===== src/rtl/pll_pkg.sv =====
// Shared types and constants for the PLL phase-control path.
package pll_pkg;

    // Reset divider of the DCO; the phase controller's shadow must start here too.
    localparam int unsigned DCO_DIV_INIT = 23;

    typedef enum logic [1:0] {
        StIdle,
        StTrack,
        StLocked
    } pll_state_e;

endpackage


===== src/rtl/edge_sync.sv =====
// Two-flop synchronizer for an asynchronous input, plus a one-cycle edge detector
// that fires on either polarity of the synchronized level.
module edge_sync (
    input  logic clk,
    input  logic reset_n,
    input  logic async_in,
    output logic sync_level,
    output logic edge_pulse
);

    logic s1_q, s2_q, s3_q;

    // s1/s2 resolve metastability; s3 is the previous synchronized level.
    always_ff @(posedge clk or negedge reset_n) begin
        if (!reset_n) begin
            s1_q <= 1'b0;
            s2_q <= 1'b0;
            s3_q <= 1'b0;
        end else begin
            s1_q <= async_in;
            s2_q <= s1_q;
            s3_q <= s2_q;
        end
    end

    assign sync_level = s2_q;
    assign edge_pulse = s2_q ^ s3_q;

endmodule


===== src/rtl/pll_phase_ctrl.sv =====
// Bang-bang phase detector and loop filter feeding the DCO with add/plus period
// corrections and a bothedge resync; keeps a shadow divider and reports lock.
module pll_phase_ctrl
    import pll_pkg::*;
#(
    parameter int unsigned DIV_INIT = DCO_DIV_INIT,
    parameter int unsigned DIV_MIN  = 8,
    parameter int unsigned DIV_MAX  = 64,
    parameter int unsigned K        = 4,
    parameter int unsigned LOCK_N   = 16,
    parameter int unsigned TIMEOUT  = 1024
) (
    input  logic        clk,
    input  logic        reset_n,
    input  logic        data_in,
    input  logic        pwm_clk,
    output logic        add,
    output logic        plus,
    output logic        bothedge,
    output logic        lock,
    output logic [15:0] div_est
);

    localparam int unsigned AccW  = $clog2(K) + 2;
    localparam int unsigned LockW = $clog2(LOCK_N + 1);
    localparam int unsigned ToW   = $clog2(TIMEOUT + 1);

    localparam logic signed [AccW-1:0] AccPos = AccW'(K);
    localparam logic signed [AccW-1:0] AccNeg = -AccPos;
    localparam logic [LockW-1:0]       LockMax = LockW'(LOCK_N);
    localparam logic [ToW-1:0]         ToLast  = ToW'(TIMEOUT - 1);
    localparam logic [15:0]            DivMin  = 16'(DIV_MIN);
    localparam logic [15:0]            DivMax  = 16'(DIV_MAX);

    logic data_edge;
    logic data_level_unused;

    edge_sync u_edge_sync (
        .clk        (clk),
        .reset_n    (reset_n),
        .async_in   (data_in),
        .sync_level (data_level_unused),
        .edge_pulse (data_edge)
    );

    pll_state_e               state_q, state_d;
    logic signed [AccW-1:0]   acc_q, acc_d, acc_vote;
    logic [LockW-1:0]         lock_cnt_q, lock_cnt_d;
    logic [ToW-1:0]           to_cnt_q, to_cnt_d;
    logic [15:0]              div_q, div_d;
    logic                     hist_valid_q, hist_valid_d;
    logic                     hist_up_q, hist_up_d;
    logic                     add_q, add_d, plus_q, plus_d, both_q, both_d, lock_q, lock_d;
    logic                     corr, corr_up, timeout_hit;

    // Early (pwm_clk low at the data edge) votes up, late votes down.
    assign acc_vote = pwm_clk ? (acc_q - AccW'(1)) : (acc_q + AccW'(1));

    // A data edge in the timeout cycle takes priority over the timeout.
    assign timeout_hit = (state_q != StIdle) && !data_edge && (to_cnt_q == ToLast);

    // Next-state, loop filter, lock/drift tracking and pulse generation.
    always_comb begin
        state_d      = state_q;
        acc_d        = acc_q;
        lock_cnt_d   = lock_cnt_q;
        div_d        = div_q;
        hist_valid_d = hist_valid_q;
        hist_up_d    = hist_up_q;
        add_d        = 1'b0;
        plus_d       = 1'b0;
        both_d       = 1'b0;
        corr         = 1'b0;
        corr_up      = 1'b0;

        if (data_edge) begin
            to_cnt_d = '0;
        end else if (state_q != StIdle) begin
            to_cnt_d = to_cnt_q + 1'b1;
        end else begin
            to_cnt_d = '0;
        end

        unique case (state_q)
            StIdle: begin
                acc_d        = '0;
                lock_cnt_d   = '0;
                hist_valid_d = 1'b0;
                if (data_edge) begin
                    both_d  = 1'b1;
                    state_d = StTrack;
                end
            end
            StTrack, StLocked: begin
                if (data_edge) begin
                    if (acc_vote == AccPos) begin
                        corr    = 1'b1;
                        corr_up = 1'b1;
                        acc_d   = '0;
                        if (div_q != DivMax) begin
                            add_d = 1'b1;
                            div_d = div_q + 16'd1;
                        end
                    end else if (acc_vote == AccNeg) begin
                        corr  = 1'b1;
                        acc_d = '0;
                        if (div_q != DivMin) begin
                            plus_d = 1'b1;
                            div_d  = div_q - 16'd1;
                        end
                    end else begin
                        acc_d = acc_vote;
                    end

                    if (corr) begin
                        lock_cnt_d = '0;
                    end else if (lock_cnt_q != LockMax) begin
                        lock_cnt_d = lock_cnt_q + 1'b1;
                    end

                    if (state_q == StTrack) begin
                        if (!corr && (lock_cnt_d == LockMax)) begin
                            state_d      = StLocked;
                            hist_valid_d = 1'b0;
                        end
                    end else if (corr) begin
                        // Same direction twice in a row is drift; alternating is dither.
                        if (hist_valid_q && (hist_up_q == corr_up)) begin
                            state_d      = StTrack;
                            lock_cnt_d   = '0;
                            hist_valid_d = 1'b0;
                        end else begin
                            hist_valid_d = 1'b1;
                            hist_up_d    = corr_up;
                        end
                    end
                end else if (timeout_hit) begin
                    state_d      = StIdle;
                    acc_d        = '0;
                    lock_cnt_d   = '0;
                    hist_valid_d = 1'b0;
                end
            end
            default: begin
                state_d = StIdle;
            end
        endcase

        lock_d = (state_d == StLocked);
    end

    // State and registered outputs; reset clears pulses immediately.
    always_ff @(posedge clk or negedge reset_n) begin
        if (!reset_n) begin
            state_q      <= StIdle;
            acc_q        <= '0;
            lock_cnt_q   <= '0;
            to_cnt_q     <= '0;
            div_q        <= 16'(DIV_INIT);
            hist_valid_q <= 1'b0;
            hist_up_q    <= 1'b0;
            add_q        <= 1'b0;
            plus_q       <= 1'b0;
            both_q       <= 1'b0;
            lock_q       <= 1'b0;
        end else begin
            state_q      <= state_d;
            acc_q        <= acc_d;
            lock_cnt_q   <= lock_cnt_d;
            to_cnt_q     <= to_cnt_d;
            div_q        <= div_d;
            hist_valid_q <= hist_valid_d;
            hist_up_q    <= hist_up_d;
            add_q        <= add_d;
            plus_q       <= plus_d;
            both_q       <= both_d;
            lock_q       <= lock_d;
        end
    end

    assign add      = add_q;
    assign plus     = plus_q;
    assign bothedge = both_q;
    assign lock     = lock_q;
    assign div_est  = div_q;

endmodule


===== config.mk =====
export PLATFORM = ihp-sg13g2
export DESIGN_NAME = pll_phase_ctrl
export DESIGN_NICKNAME = d
export VERILOG_FILES = /design/src/rtl/pll_pkg.sv /design/src/rtl/edge_sync.sv /design/src/rtl/pll_phase_ctrl.sv
export SDC_FILE = /design/constraint.sdc
export NUM_CORES = 1
export LEC_CHECK = 0
export ABC_AREA = 1
export BUFFER_PORTS_ARGS = -buffer_cell sg13g2_buf_2
export CORE_MARGIN = 35
export CORE_UTILIZATION = 63
export DETAILED_ROUTE_END_ITERATION = 8
export PLACE_DENSITY = 0.92
export SLEW_MARGIN = 20
export SYNTH_ARGS = -nofsm -noshare
export SYNTH_HDL_FRONTEND = slang
export SYNTH_SLANG_ARGS = --single-unit

===== constraint.sdc =====
create_clock -name clk -period 3.6 [get_ports clk]
set_input_delay 1.08 -clock clk [delete_from_list [all_inputs] [get_ports clk]]
set_output_delay 1.08 -clock clk [all_outputs]
set_load 0.02 [all_outputs]

==> flow_results.xml, run 1 <==
<?xml version="1.0" encoding="UTF-8"?>
<metrics>
  <group name="run_status">
    <metric name="outcome" unit="">finished clean</metric>
  </group>
  <group name="die">
    <metric name="fp.dieH" unit="um">157.7</metric>
    <metric name="floorplan.die_area" unit="um2">24880</metric>
    <metric name="starting_density" unit="">0.6676</metric>
    <metric name="tapCellCount" unit="">0</metric>
    <metric name="die_x" unit="um">157.7</metric>
    <metric name="design.portCount" unit="">24</metric>
    <metric name="core_area" unit="um2">7265</metric>
    <metric name="core.rowCount" unit="">22</metric>
  </group>
  <group name="layout">
    <metric name="final_layout_size_suffix_gt1_frac" unit="">0.1351</metric>
    <metric name="nNetsFinal" unit="">389</metric>
    <metric name="num_antenna_cells" unit="">0</metric>
    <metric name="synthToLayoutAreaGrowth" unit="%">8.156</metric>
  </group>
  <group name="clock_tree">
    <metric name="tritoncts" unit="">built</metric>
    <metric name="worst_setup_hold_path_clk_slew" unit="ns">0.04</metric>
    <metric name="post-cts-setup-buffers" unit="">0</metric>
    <metric name="cts_hold_buf" unit="">0</metric>
    <metric name="worst_skew_pair.late_latency" unit="ns">0.23</metric>
    <metric name="cts.htree.levels" unit="">3</metric>
    <metric name="tritoncts.num_buffers" unit="">9</metric>
    <metric name="ctsLongestPathBuffers" unit="">2</metric>
    <metric name="clkSinkCount" unit="">46</metric>
    <metric name="cts.repair.resized" unit="">0</metric>
    <metric name="cts_root_buffer" unit="">sg13g2_buf_4</metric>
  </group>
  <group name="routing">
    <metric name="metal3_wirelength_from_detailed_routing" unit="mm">3.385</metric>
    <metric name="remaining_drc_errors" unit="">0</metric>
    <metric name="viasPerCell" unit="">6.031</metric>
    <metric name="detailroute.via_count" unit="">2322</metric>
    <metric name="detailedRoute.firstIterationViolations" unit="">124</metric>
    <metric name="drt_wl_total" unit="mm">8.513</metric>
    <metric name="detail_route.wirelength.metal2" unit="mm">4.792</metric>
    <metric name="detail_route.first_pass.iterations" unit="">4</metric>
    <metric name="avgRoutedWirePerCell" unit="um">22.11</metric>
    <metric name="metal4_wirelength" unit="um">335</metric>
    <metric name="detail-route-antenna-nets" unit="">0</metric>
  </group>
  <group name="critical_path">
    <metric name="timing.critical_path.arrival" unit="ns">3.06</metric>
    <metric name="crit_path_start" unit="">pwm_clk</metric>
    <metric name="critPathMaxStageDelay" unit="ns">0.41</metric>
    <metric name="timing.critical_path.from_type" unit="">primary input</metric>
    <metric name="r2r_start" unit="">acc_q[1]$_DFFE_PN0P_</metric>
    <metric name="crit_end" unit="">div_est[15]$_DFFE_PN0P_</metric>
    <metric name="critical_path.cell_chain" unit="">buf_2 -&gt; xnor2_1 -&gt; nor2b_1 -&gt; nand4_1 -&gt; buf_2 -&gt; buf_1 -&gt; xnor2_1 -&gt; nor2_1 -&gt; nand2_2 -&gt; nand2_2 -&gt; nand2_2 -&gt; nand2_2 -&gt; nand2_1 -&gt; nand2_2 -&gt; nor2b_1 -&gt; nor2b_1 -&gt; nor2_1</metric>
    <metric name="worst_path_dominant_cell_family" unit="">simple AND/OR/NAND/NOR gates</metric>
    <metric name="worstRegToRegCells" unit="">16</metric>
    <metric name="worstSetupPathDepth" unit="">17</metric>
    <metric name="crit_buf_inv" unit="">3</metric>
    <metric name="rrSetupSlack" unit="ns">1.34</metric>
    <metric name="critical_path.slowest_cell" unit="">sg13g2_nand4_1</metric>
    <metric name="crit_path_frequent_cell" unit="">sg13g2_nand2_2</metric>
    <metric name="critPathMaxFanout" unit="">8</metric>
    <metric name="cp_data_required_time" unit="ns">3.71</metric>
    <metric name="critical_path_class" unit="">primary input to flop</metric>
    <metric name="r2r_end" unit="">div_est[15]$_DFFE_PN0P_</metric>
    <metric name="worstSetupEndpointType" unit="">flop</metric>
  </group>
  <group name="global_routing">
    <metric name="grt_pass1_vias" unit="">2301</metric>
    <metric name="global_route.overflow_total" unit="">0</metric>
    <metric name="globalRouteTotalUtil" unit="">0.04693</metric>
    <metric name="grt_max_degree" unit="">9</metric>
    <metric name="wire_length_of_the_first_global_routing_pass" unit="mm">13.54</metric>
    <metric name="antenna_found_initial" unit="">0</metric>
  </group>
  <group name="synth">
    <metric name="synth_comb_area_leader" unit="">simple AND/OR/NAND/NOR gates</metric>
    <metric name="synth.yosys.warnings" unit="">1</metric>
    <metric name="postSynthAreaPerCell" unit="um2">14.10</metric>
    <metric name="yosys.area_share.simple" unit="">0.2802</metric>
    <metric name="mapped_nets" unit="">348</metric>
    <metric name="synth_area" unit="um2">4850</metric>
    <metric name="synth_top_cells_by_area" unit="">sg13g2_dfrbpq_1 (46%), sg13g2_nor2_1 (7.0%), sg13g2_xnor2_1 (6.6%)</metric>
    <metric name="synth-seq-area-share" unit="">0.4647</metric>
    <metric name="post-synth-top-area-fraction" unit="">0.4647</metric>
    <metric name="postSynthRegisterBits" unit="">46</metric>
    <metric name="synth.distinct_cells" unit="">25</metric>
    <metric name="synth_compound_gate_area_share" unit="">0.09650</metric>
    <metric name="xor_xnor_cell_area_share_of_the_yosys_netlist" unit="">0.08979</metric>
    <metric name="synthCells" unit="">344</metric>
    <metric name="synth_mux_area_frac" unit="">0</metric>
    <metric name="synth_largest_area_cell" unit="">sg13g2_dfrbpq_1</metric>
  </group>
  <group name="timing">
    <metric name="fanout_violations" unit="">0</metric>
    <metric name="setup_viol" unit="">0</metric>
    <metric name="fin_skew" unit="ns">0.007627</metric>
    <metric name="finalCritPeriodShare" unit="">0.8208</metric>
    <metric name="slew_headroom" unit="">0.8132</metric>
    <metric name="measured_slew_at_the_worst_slew_check_pin" unit="ns">0.4683</metric>
    <metric name="min_setup_slack_post_route" unit="ns">0.6451</metric>
    <metric name="hold_viol" unit="">0</metric>
    <metric name="clock.fmax" unit="MHz">338.4</metric>
    <metric name="maxSlewViolCount" unit="">0</metric>
    <metric name="setup_repair_after_global_routing_missed_its_margin" unit="">no</metric>
    <metric name="accumulated_negative_setup_slack" unit="ns">0</metric>
    <metric name="period_minus_slack" unit="ns">2.955</metric>
  </group>
  <group name="placed_design">
    <metric name="place_worst_setup_slack" unit="ns">0.4447</metric>
    <metric name="gp_congestion" unit="">0.4789</metric>
    <metric name="placement.io_buffers" unit="">23</metric>
    <metric name="dp_hpwl" unit="mm">6.780</metric>
  </group>
  <group name="min_path">
    <metric name="worst_hold_path_type" unit="">flop to flop</metric>
  </group>
  <group name="power">
    <metric name="vdd.ir_drop.worst" unit="mV">4.507</metric>
    <metric name="powerDensity" unit="nW/um2">376.6</metric>
    <metric name="power.leakage" unit="nW">152.8</metric>
  </group>
  <group name="run">
    <metric name="maxCapViolCount" unit="">0</metric>
  </group>
</metrics>
cell type report:
cell class	count	area, um2
Fill cell	342	2019
Clock buffer	9	130.6
Timing Repair Buffer	36	304.8
Sequential cell	46	2253
Clock inverter	2	10.89
Multi-Input combinational cell	242	2263
Inverter	50	283.0
state kept, by name (all words and copies together), names as in the netlist:
name / flops
state_q: 1
bothedge: 1
plus: 1
u_edge_sync.s3_q: 1
acc_q: 4
add: 1
div_est: 16
u_edge_sync.sync_level: 1
lock: 1
lock_cnt_q: 5
hist_valid_q: 1
hist_up_q: 1
u_edge_sync.s1_q: 1
to_cnt_q: 11
cell usage after synthesis (all sizes together):
cell type   n
nand3b      1
xor2        8
nand4       3
buf         6
nor2b       8
dfrbpq     46
nand2      54
a21oi      17
o21ai      28
a21o        1
a221oi      1
nor3       15
nand2b      4
inv        50
and2        3
and3        1
nand3      23
nor4        3
nor2       47
xnor2      22
a22oi       3
per-layer routing:
metal | up-vias | global-route usage | part of all wire
Metal1 | 1223 | - | -
Metal4 | 0 | 0 | 0.039
Metal5 | - | 0 | 0
Metal2 | 1040 | 0.1264 | 0.56
Metal3 | 59 | 0.06766 | 0.40
cells in the final DEF, fill, tap and decap left out:
cell type | netlist | routed
sg13g2_buf_1 | 2 | 12
sg13g2_xnor2_1 | 22 | 22
sg13g2_inv_1 | 44 | 46
sg13g2_nand3_1 | 23 | 23
sg13g2_dfrbpq_1 | 46 | 46
sg13g2_nand2_1 | 42 | 42
sg13g2_a21o_1 | 1 | 1
sg13g2_nor4_1 | 2 | 2
sg13g2_nor4_2 | 1 | 1
sg13g2_nand4_1 | 3 | 3
sg13g2_o21ai_1 | 28 | 28
sg13g2_nand2b_1 | 4 | 4
sg13g2_a221oi_1 | 1 | 1
sg13g2_buf_2 | 4 | 24
sg13g2_nand2_2 | 12 | 12
sg13g2_and2_1 | 3 | 3
sg13g2_buf_4 | 0 | 9
sg13g2_a21oi_1 | 17 | 17
sg13g2_nor3_1 | 15 | 15
sg13g2_a22oi_1 | 3 | 3
sg13g2_nor2_1 | 47 | 47
sg13g2_nor2b_1 | 8 | 8
sg13g2_inv_2 | 6 | 6
sg13g2_and3_1 | 1 | 1
sg13g2_xor2_1 | 8 | 8
sg13g2_nand3b_1 | 1 | 1
power breakdown:
group / switching, W / internal [W] / total (W)
Clock: 0.000109 / 0.0000935 / 0.000202
Combinational: 0.000492 / 0.000308 / 0.000800
Sequential: 0.0000914 / 0.000881 / 0.000973
Total: 0.000692 / 0.00128 / 0.00198
how the worst min path moves through the flow:
| stage | from | end | slack (ns) | cells after the start |
|---|---|---|---|---|
| after floorplan | u_edge_sync.s1_q$_DFF_PN0_ | u_edge_sync.sync_level$_DFF_PN0_ | 0.18 | 0 |
| after global placement | u_edge_sync.s1_q$_DFF_PN0_ | u_edge_sync.sync_level$_DFF_PN0_ | 0.18 | 0 |
| after detailed placement | u_edge_sync.s1_q$_DFF_PN0_ | u_edge_sync.sync_level$_DFF_PN0_ | 0.19 | 0 |
| after CTS | u_edge_sync.s1_q$_DFF_PN0_ | u_edge_sync.sync_level$_DFF_PN0_ | 0.20 | 0 |
| after global routing | u_edge_sync.s1_q$_DFF_PN0_ | u_edge_sync.sync_level$_DFF_PN0_ | 0.20 | 0 |
| final | u_edge_sync.s1_q$_DFF_PN0_ | u_edge_sync.sync_level$_DFF_PN0_ | 0.20 | 0 |
through the flow:
step / total power, W / instances / hold WS [ns] / area, um2 / util
5_1_grt: 0.002103 / 385 / 0.2019 / 5245 / 0.7220
3_5_place_dp: 0.001780 / 374 / 0.1862 / 5104 / 0.7025
2_1_floorplan: 0.001554 / 344 / 0.1836 / 4850 / -
3_3_place_gp: 0.001741 / 374 / 0.1842 / 5104 / 0.7025
4_1_cts: 0.001987 / 385 / 0.1983 / 5245 / 0.7220
6_report: 0.001975 / 385 / 0.1974 / 5245 / 0.7220
cell families (layout without fill, tap and decap cells):
family          after synthesis  count (layout)
flops                        46              46
buf+inv                      56              97
xor+xnor                     30              30
simple gates                162             162
compound gates               50              50
No activity file was read; power rests on OpenSTA's default activity.
==> run 2, diff against run 1 <==
Settings changed: CORE_UTILIZATION 63 to 54, PLACE_DENSITY 0.92 to 0.84.
Clock period 3.6 ns to 2.5 ns, I/O delays scaled along.
==> run 2 against run 1 <==
Against the previous run:
- sequential power is 44% higher
- critical path depth is 2 higher
- setup slack worse by 0.37 ns
- via count is 2.0% higher
- clock skew is 0.00050 ns lower
- die area is 9.1% higher
- register-to-register slack worse by 0.71 ns
==> flow_results.xml, run 2 (synthesis results as in run 1) <==
<?xml version="1.0" encoding="UTF-8"?>
<metrics>
  <group name="run_status">
    <metric name="outcome" unit="">finished clean</metric>
  </group>
  <group name="clock_tree">
    <metric name="worst_setup_hold_path_clk_slew" unit="ns">0.05</metric>
    <metric name="tritoncts.num_buffers" unit="">9</metric>
    <metric name="cts.htree.levels" unit="">3</metric>
    <metric name="clkSinkCount" unit="">46</metric>
    <metric name="tritoncts" unit="">built</metric>
    <metric name="cts_hold_buf" unit="">0</metric>
    <metric name="cts_root_buffer" unit="">sg13g2_buf_4</metric>
    <metric name="ctsLongestPathBuffers" unit="">2</metric>
    <metric name="post-cts-setup-buffers" unit="">0</metric>
    <metric name="worst_skew_pair.late_latency" unit="ns">0.23</metric>
    <metric name="cts.repair.resized" unit="">0</metric>
  </group>
  <group name="routing">
    <metric name="detailedRoute.firstIterationViolations" unit="">143</metric>
    <metric name="viasPerCell" unit="">6.010</metric>
    <metric name="metal3_wirelength_from_detailed_routing" unit="mm">3.588</metric>
    <metric name="remaining_drc_errors" unit="">0</metric>
    <metric name="metal4_wirelength" unit="um">154</metric>
    <metric name="drt_wl_total" unit="mm">8.283</metric>
    <metric name="detail_route.first_pass.iterations" unit="">4</metric>
    <metric name="detail-route-antenna-nets" unit="">0</metric>
    <metric name="detail_route.wirelength.metal2" unit="mm">4.525</metric>
    <metric name="avgRoutedWirePerCell" unit="um">21.02</metric>
    <metric name="detailroute.via_count" unit="">2368</metric>
  </group>
  <group name="layout">
    <metric name="synthToLayoutAreaGrowth" unit="%">10.03</metric>
    <metric name="final_layout_size_suffix_gt1_frac" unit="">0.1396</metric>
    <metric name="nNetsFinal" unit="">398</metric>
    <metric name="num_antenna_cells" unit="">0</metric>
    <metric name="layout_common_cells" unit="">sg13g2_nor2_1 (47), sg13g2_inv_1 (46), sg13g2_dfrbpq_1 (46)</metric>
    <metric name="leading_cell_type_in_the_layout_fill_and_taps_excluded" unit="">sg13g2_nor2_1</metric>
    <metric name="largest_register_ffs" unit="">16</metric>
    <metric name="utilization" unit="">0.6220</metric>
  </group>
  <group name="critical_path">
    <metric name="worstSetupEndpointType" unit="">flop</metric>
    <metric name="timing.critical_path.from_type" unit="">primary input</metric>
    <metric name="r2r_start" unit="">acc_q[1]$_DFFE_PN0P_</metric>
    <metric name="critPathMaxFanout" unit="">7</metric>
    <metric name="cp_data_required_time" unit="ns">2.62</metric>
    <metric name="worstRegToRegCells" unit="">18</metric>
    <metric name="r2r_end" unit="">div_est[15]$_DFFE_PN0P_</metric>
    <metric name="rrSetupSlack" unit="ns">0.63</metric>
    <metric name="critical_path_class" unit="">primary input to flop</metric>
    <metric name="timing.critical_path.arrival" unit="ns">2.35</metric>
  </group>
  <group name="power">
    <metric name="vdd.ir_drop.worst" unit="mV">8.372</metric>
    <metric name="powerDensity" unit="nW/um2">539.8</metric>
    <metric name="power.leakage" unit="nW">226.6</metric>
  </group>
  <group name="global_routing">
    <metric name="wire_length_of_the_first_global_routing_pass" unit="mm">13.26</metric>
    <metric name="globalRouteTotalUtil" unit="">0.04236</metric>
    <metric name="grt_max_degree" unit="">9</metric>
    <metric name="global_route.overflow_total" unit="">0</metric>
    <metric name="antenna_found_initial" unit="">0</metric>
    <metric name="grt_pass1_vias" unit="">2323</metric>
  </group>
  <group name="timing">
    <metric name="clock.fmax" unit="MHz">448.7</metric>
    <metric name="fin_skew" unit="ns">0.007123</metric>
    <metric name="maxSlewViolCount" unit="">0</metric>
    <metric name="hold_viol" unit="">0</metric>
    <metric name="setup_repair_after_global_routing_missed_its_margin" unit="">no</metric>
    <metric name="setup_viol" unit="">0</metric>
    <metric name="fanout_violations" unit="">0</metric>
    <metric name="slew_headroom" unit="">0.8992</metric>
    <metric name="measured_slew_at_the_worst_slew_check_pin" unit="ns">0.2528</metric>
    <metric name="timing.hold.ws" unit="ns">0.2049</metric>
    <metric name="period_minus_slack" unit="ns">2.229</metric>
    <metric name="finalCritPeriodShare" unit="">0.8915</metric>
    <metric name="accumulated_negative_setup_slack" unit="ns">0</metric>
  </group>
  <group name="min_path">
    <metric name="hold_path_depth" unit="">0</metric>
    <metric name="hold_end" unit="">u_edge_sync.sync_level$_DFF_PN0_</metric>
    <metric name="min-delay-start" unit="">u_edge_sync.s1_q$_DFF_PN0_</metric>
    <metric name="worst_hold_path_type" unit="">flop to flop</metric>
  </group>
  <group name="die">
    <metric name="die_x" unit="um">164.8</metric>
    <metric name="floorplan.die_area" unit="um2">27150</metric>
    <metric name="tapCellCount" unit="">0</metric>
    <metric name="design.portCount" unit="">24</metric>
    <metric name="core.rowCount" unit="">24</metric>
    <metric name="starting_density" unit="">0.5654</metric>
    <metric name="fp.dieH" unit="um">164.8</metric>
    <metric name="core_area" unit="um2">8578</metric>
  </group>
  <group name="run">
    <metric name="maxCapViolCount" unit="">0</metric>
  </group>
  <group name="placed_design">
    <metric name="gp_congestion" unit="">0.4949</metric>
    <metric name="placement.io_buffers" unit="">23</metric>
    <metric name="dp_hpwl" unit="mm">6.718</metric>
  </group>
</metrics>
run 2: cell types whose count changed in the layout (fill, tap and decap cells not counted), sizes merged:
cell,previous run,this run
buf,45,54
run 2: final cells by class:
type | count | area (um2)
Clock buffer | 9 | 130.6
Clock inverter | 2 | 10.89
Fill cell | 453 | 3242
Inverter | 50 | 283.0
Multi-Input combinational cell | 242 | 2263
Sequential cell | 46 | 2253
Timing Repair Buffer | 45 | 395.5
run 2: worst max-delay path, cell delays in order:
cell and delay, ns:
sg13g2_buf_2 0.08, sg13g2_xnor2_1 0.11, sg13g2_nor2b_1 0.09, sg13g2_nand4_1 0.16, sg13g2_buf_2 0.17, sg13g2_xnor2_1 0.11, sg13g2_nand4_1 0.19, sg13g2_nand2_2 0.08
sg13g2_nand2_2 0.05, sg13g2_nand2_2 0.05, sg13g2_nand2_2 0.06, sg13g2_nand2_2 0.05, sg13g2_nand2_2 0.05, sg13g2_nand2_2 0.06, sg13g2_nand3_1 0.12, sg13g2_nand2_2 0.07
sg13g2_nor2b_1 0.04, sg13g2_nor2b_1 0.05, sg13g2_nor2_1 0.03
run 2: worst max-delay path by stage:
stage	start	endpoint	slack (ns)	cells past startpoint
detailed placement	pwm_clk	div_est[15]$_DFFE_PN0P_	0.03	19
global route	pwm_clk	div_est[15]$_DFFE_PN0P_	0.1	19
floorplan	pwm_clk	div_est[15]$_DFFE_PN0P_	0.30	20
finish	pwm_clk	div_est[15]$_DFFE_PN0P_	0.27	19
global placement	pwm_clk	div_est[15]$_DFFE_PN0P_	0.11	19
CTS	pwm_clk	div_est[15]$_DFFE_PN0P_	0.28	19
run 2: layer usage:
metal	up-vias	share of wire	GRT usage
Metal5	-	0.0017	0
Metal3	54	0.43	0.06775
Metal1	1239	-	-
Metal2	1073	0.55	0.1057
Metal4	2	0.019	0
run 2: power breakdown:
group          internal (W)  switching [W]
clock network      0.000135       0.000158
registers           0.00127       0.000127
logic              0.000471       0.000721
total               0.00187        0.00101
run 2: through the flow:
stage | total power (W) | cell area [um2] | cells | worst slack [ns]
finish | 0.002881 | 5336 | 394 | 0.2712
CTS | 0.002895 | 5336 | 394 | 0.2846
floorplan | 0.002238 | 4850 | 344 | 0.3034
detailed placement | 0.002599 | 5195 | 383 | 0.02658
global placement | 0.002555 | 5195 | 383 | 0.1137
global route | 0.003062 | 5336 | 394 | 0.09620
==> run 3, diff against run 2 <==
Settings changed: PLACE_DENSITY 0.84 to 0.78.
==> run 3 against run 2 <==
Against the previous run:
- count of clock-buffer cells in the layout unchanged
- hold slack improved by 0.0073 ns
- clock skew about the same
- cell count increased by 0.51%
- wire length increased by 1.5%
- via count decreased by 1.9%
- critical path type unchanged
- critical endpoint unchanged
- largest cell class unchanged
- largest power group unchanged
==> flow_results.xml, run 3 (synthesis results as in run 1) <==
<?xml version="1.0" encoding="UTF-8"?>
<metrics>
  <group name="routing">
    <metric name="viasPerCell" unit="">5.864</metric>
    <metric name="avgRoutedWirePerCell" unit="um">21.23</metric>
    <metric name="drt_wl_total" unit="mm">8.406</metric>
    <metric name="detailedRoute.firstIterationViolations" unit="">131</metric>
    <metric name="detailroute.via_count" unit="">2322</metric>
    <metric name="remaining_drc_errors" unit="">0</metric>
    <metric name="detail_route.first_pass.iterations" unit="">4</metric>
    <metric name="detail-route-antenna-nets" unit="">0</metric>
  </group>
  <group name="timing">
    <metric name="setup_repair_after_global_routing_missed_its_margin" unit="">no</metric>
    <metric name="fanout_violations" unit="">0</metric>
    <metric name="slew_headroom" unit="">0.8949</metric>
    <metric name="setup_viol" unit="">0</metric>
    <metric name="fin_skew" unit="ns">0.007053</metric>
    <metric name="finalCritPeriodShare" unit="">0.9122</metric>
    <metric name="maxSlewViolCount" unit="">0</metric>
    <metric name="period_minus_slack" unit="ns">2.280</metric>
    <metric name="hold_viol" unit="">0</metric>
    <metric name="measured_slew_at_the_worst_slew_check_pin" unit="ns">0.2635</metric>
    <metric name="accumulated_negative_setup_slack" unit="ns">0</metric>
    <metric name="timing.hold.ws" unit="ns">0.2121</metric>
    <metric name="clock.fmax" unit="MHz">438.5</metric>
  </group>
  <group name="die">
    <metric name="floorplan.die_area" unit="um2">27150</metric>
    <metric name="tapCellCount" unit="">0</metric>
    <metric name="core.rowCount" unit="">24</metric>
    <metric name="die_x" unit="um">164.8</metric>
    <metric name="fp.dieH" unit="um">164.8</metric>
    <metric name="starting_density" unit="">0.5654</metric>
    <metric name="core_area" unit="um2">8578</metric>
    <metric name="design.portCount" unit="">24</metric>
  </group>
  <group name="min_path">
    <metric name="worst_hold_path_type" unit="">flop to flop</metric>
    <metric name="min-delay-start" unit="">u_edge_sync.s1_q$_DFF_PN0_</metric>
  </group>
  <group name="layout">
    <metric name="final_layout_size_suffix_gt1_frac" unit="">0.1439</metric>
    <metric name="layout_common_cells" unit="">sg13g2_nor2_1 (47), sg13g2_inv_1 (46), sg13g2_dfrbpq_1 (46)</metric>
    <metric name="synthToLayoutAreaGrowth" unit="%">10.40</metric>
    <metric name="num_antenna_cells" unit="">0</metric>
    <metric name="leading_cell_type_in_the_layout_fill_and_taps_excluded" unit="">sg13g2_nor2_1</metric>
    <metric name="largest_register_ffs" unit="">16</metric>
    <metric name="nNetsFinal" unit="">400</metric>
    <metric name="layout.area.seq" unit="um2">2253</metric>
    <metric name="fill_cell_instance_count_of_the_final_layout" unit="">466</metric>
    <metric name="combined_area_of_the_multi_input_logic_cells" unit="um2">2263</metric>
  </group>
  <group name="clock_tree">
    <metric name="post-cts-setup-buffers" unit="">0</metric>
    <metric name="cts_hold_buf" unit="">0</metric>
    <metric name="cts.repair.resized" unit="">0</metric>
    <metric name="tritoncts" unit="">built</metric>
    <metric name="clkSinkCount" unit="">46</metric>
    <metric name="worst_skew_pair.late_latency" unit="ns">0.23</metric>
    <metric name="cts_root_buffer" unit="">sg13g2_buf_4</metric>
    <metric name="tritoncts.num_buffers" unit="">9</metric>
    <metric name="worst_setup_hold_path_clk_slew" unit="ns">0.05</metric>
    <metric name="ctsLongestPathBuffers" unit="">2</metric>
    <metric name="cts.htree.levels" unit="">3</metric>
  </group>
  <group name="global_routing">
    <metric name="globalRouteTotalUtil" unit="">0.04434</metric>
    <metric name="grt_max_degree" unit="">9</metric>
    <metric name="global_route.overflow_total" unit="">0</metric>
    <metric name="grt_pass1_vias" unit="">2344</metric>
    <metric name="antenna_found_initial" unit="">0</metric>
    <metric name="wire_length_of_the_first_global_routing_pass" unit="mm">13.90</metric>
  </group>
  <group name="power">
    <metric name="power.leakage" unit="nW">223.6</metric>
    <metric name="power.combinational.fraction" unit="">0.413</metric>
    <metric name="p_clk_frac" unit="">0.103</metric>
    <metric name="internal-power" unit="W">0.001875</metric>
    <metric name="switching_power" unit="W">0.001013</metric>
    <metric name="sequentialPowerShare" unit="">0.484</metric>
    <metric name="vdd.ir_drop.worst" unit="mV">7.063</metric>
    <metric name="switching_share" unit="">0.3507</metric>
    <metric name="powerDensity" unit="nW/um2">539.4</metric>
  </group>
  <group name="critical_path">
    <metric name="r2r_start" unit="">acc_q[1]$_DFFE_PN0P_</metric>
    <metric name="worst_path_dominant_cell_family" unit="">simple AND/OR/NAND/NOR gates</metric>
    <metric name="critical_path_class" unit="">primary input to flop</metric>
    <metric name="cp_data_required_time" unit="ns">2.61</metric>
    <metric name="timing.critical_path.arrival" unit="ns">2.39</metric>
    <metric name="critPathMaxStageDelay" unit="ns">0.17</metric>
    <metric name="crit_path_frequent_cell" unit="">sg13g2_nand2_2</metric>
    <metric name="critical_path.slowest_cell" unit="">sg13g2_buf_2</metric>
    <metric name="timing.critical_path.from_type" unit="">primary input</metric>
    <metric name="worstSetupEndpointType" unit="">flop</metric>
    <metric name="crit_path_start" unit="">pwm_clk</metric>
    <metric name="crit_buf_inv" unit="">3</metric>
    <metric name="critical_path.cell_chain" unit="">buf_2 -&gt; xnor2_1 -&gt; nor2b_1 -&gt; nand4_1 -&gt; buf_2 -&gt; buf_1 -&gt; xnor2_1 -&gt; nor2_1 -&gt; nand2_2 -&gt; nand2_2 -&gt; nand2_2 -&gt; nand2_2 -&gt; nand2_2 -&gt; nand2_2 -&gt; nand2_1 -&gt; nand2_2 -&gt; nor2b_1 -&gt; nor2b_1 -&gt; nor2_1</metric>
    <metric name="critPathMaxFanout" unit="">7</metric>
  </group>
  <group name="placed_design">
    <metric name="dp_hpwl" unit="mm">6.649</metric>
    <metric name="gp_congestion" unit="">0.5001</metric>
    <metric name="placement.io_buffers" unit="">23</metric>
  </group>
  <group name="run">
    <metric name="maxCapViolCount" unit="">0</metric>
  </group>
  <group name="run_status">
    <metric name="outcome" unit="">finished clean</metric>
  </group>
</metrics>
[run 3: cell types whose count changed in the layout (fill, tap and decap cells not counted)]
cell,before,now
sg13g2_buf_2,25,27
[run 3: power by group through the flow]
stage	logic [W]	registers [W]	clock network, W
final	0.00119	0.00140	0.000297
after global routing	0.00134	0.00142	0.000330
after CTS	0.00120	0.00140	0.000307
after detailed placement	0.00118	0.00141	0
after global placement	0.00115	0.00141	0
after floorplan	0.000806	0.00143	0
[run 3: path summary, 6_finish.rpt]
check,end,slack (ns),cells after the start
setup / recovery,div_est[15]$_DFFE_PN0P_,0.22,19
hold / removal,u_edge_sync.sync_level$_DFF_PN0_,0.21,0
setup reg to reg,div_est[15]$_DFFE_PN0P_,0.59,18
min in group asynchronous,div_est[11]$_DFFE_PN0P_,0.72,1
hold reg to reg,u_edge_sync.sync_level$_DFF_PN0_,0.21,0
max in group asynchronous,to_cnt_q[9]$_DFF_PN0_,1.24,4
[run 3: metal layers]
metal	global-route usage	share of wire	vias up	routed length, um
Metal4	0	0.024	0	203
Metal5	0	0	-	0
Metal3	0.06918	0.44	53	3697
Metal1	-	-	1241	-
Metal2	0.1128	0.54	1028	4505
[run 3: area by class of cell]
cell class | instances | share of cell area
multi-input cells | 242 | 0.4226
flip-flops and latches | 46 | 0.4209
repair buffers | 47 | 0.07726
inverters | 50 | 0.05286
clock buffers | 9 | 0.02440
clock inverters | 2 | 0.002033
[run 3: through the flow]
step                      setup WS, ns  total power (W)  instances  utilization  instance area (um2)
after floorplan                 0.3034         0.002238        344            -                 4850
after global placement         0.09926         0.002560        385       0.6077                 5213
after detailed placement      0.001943         0.002596        385       0.6077                 5213
after CTS                       0.2517         0.002904        396       0.6242                 5354
after global routing           0.03778         0.003085        396       0.6242                 5354
final                           0.2195         0.002888        396       0.6242                 5354
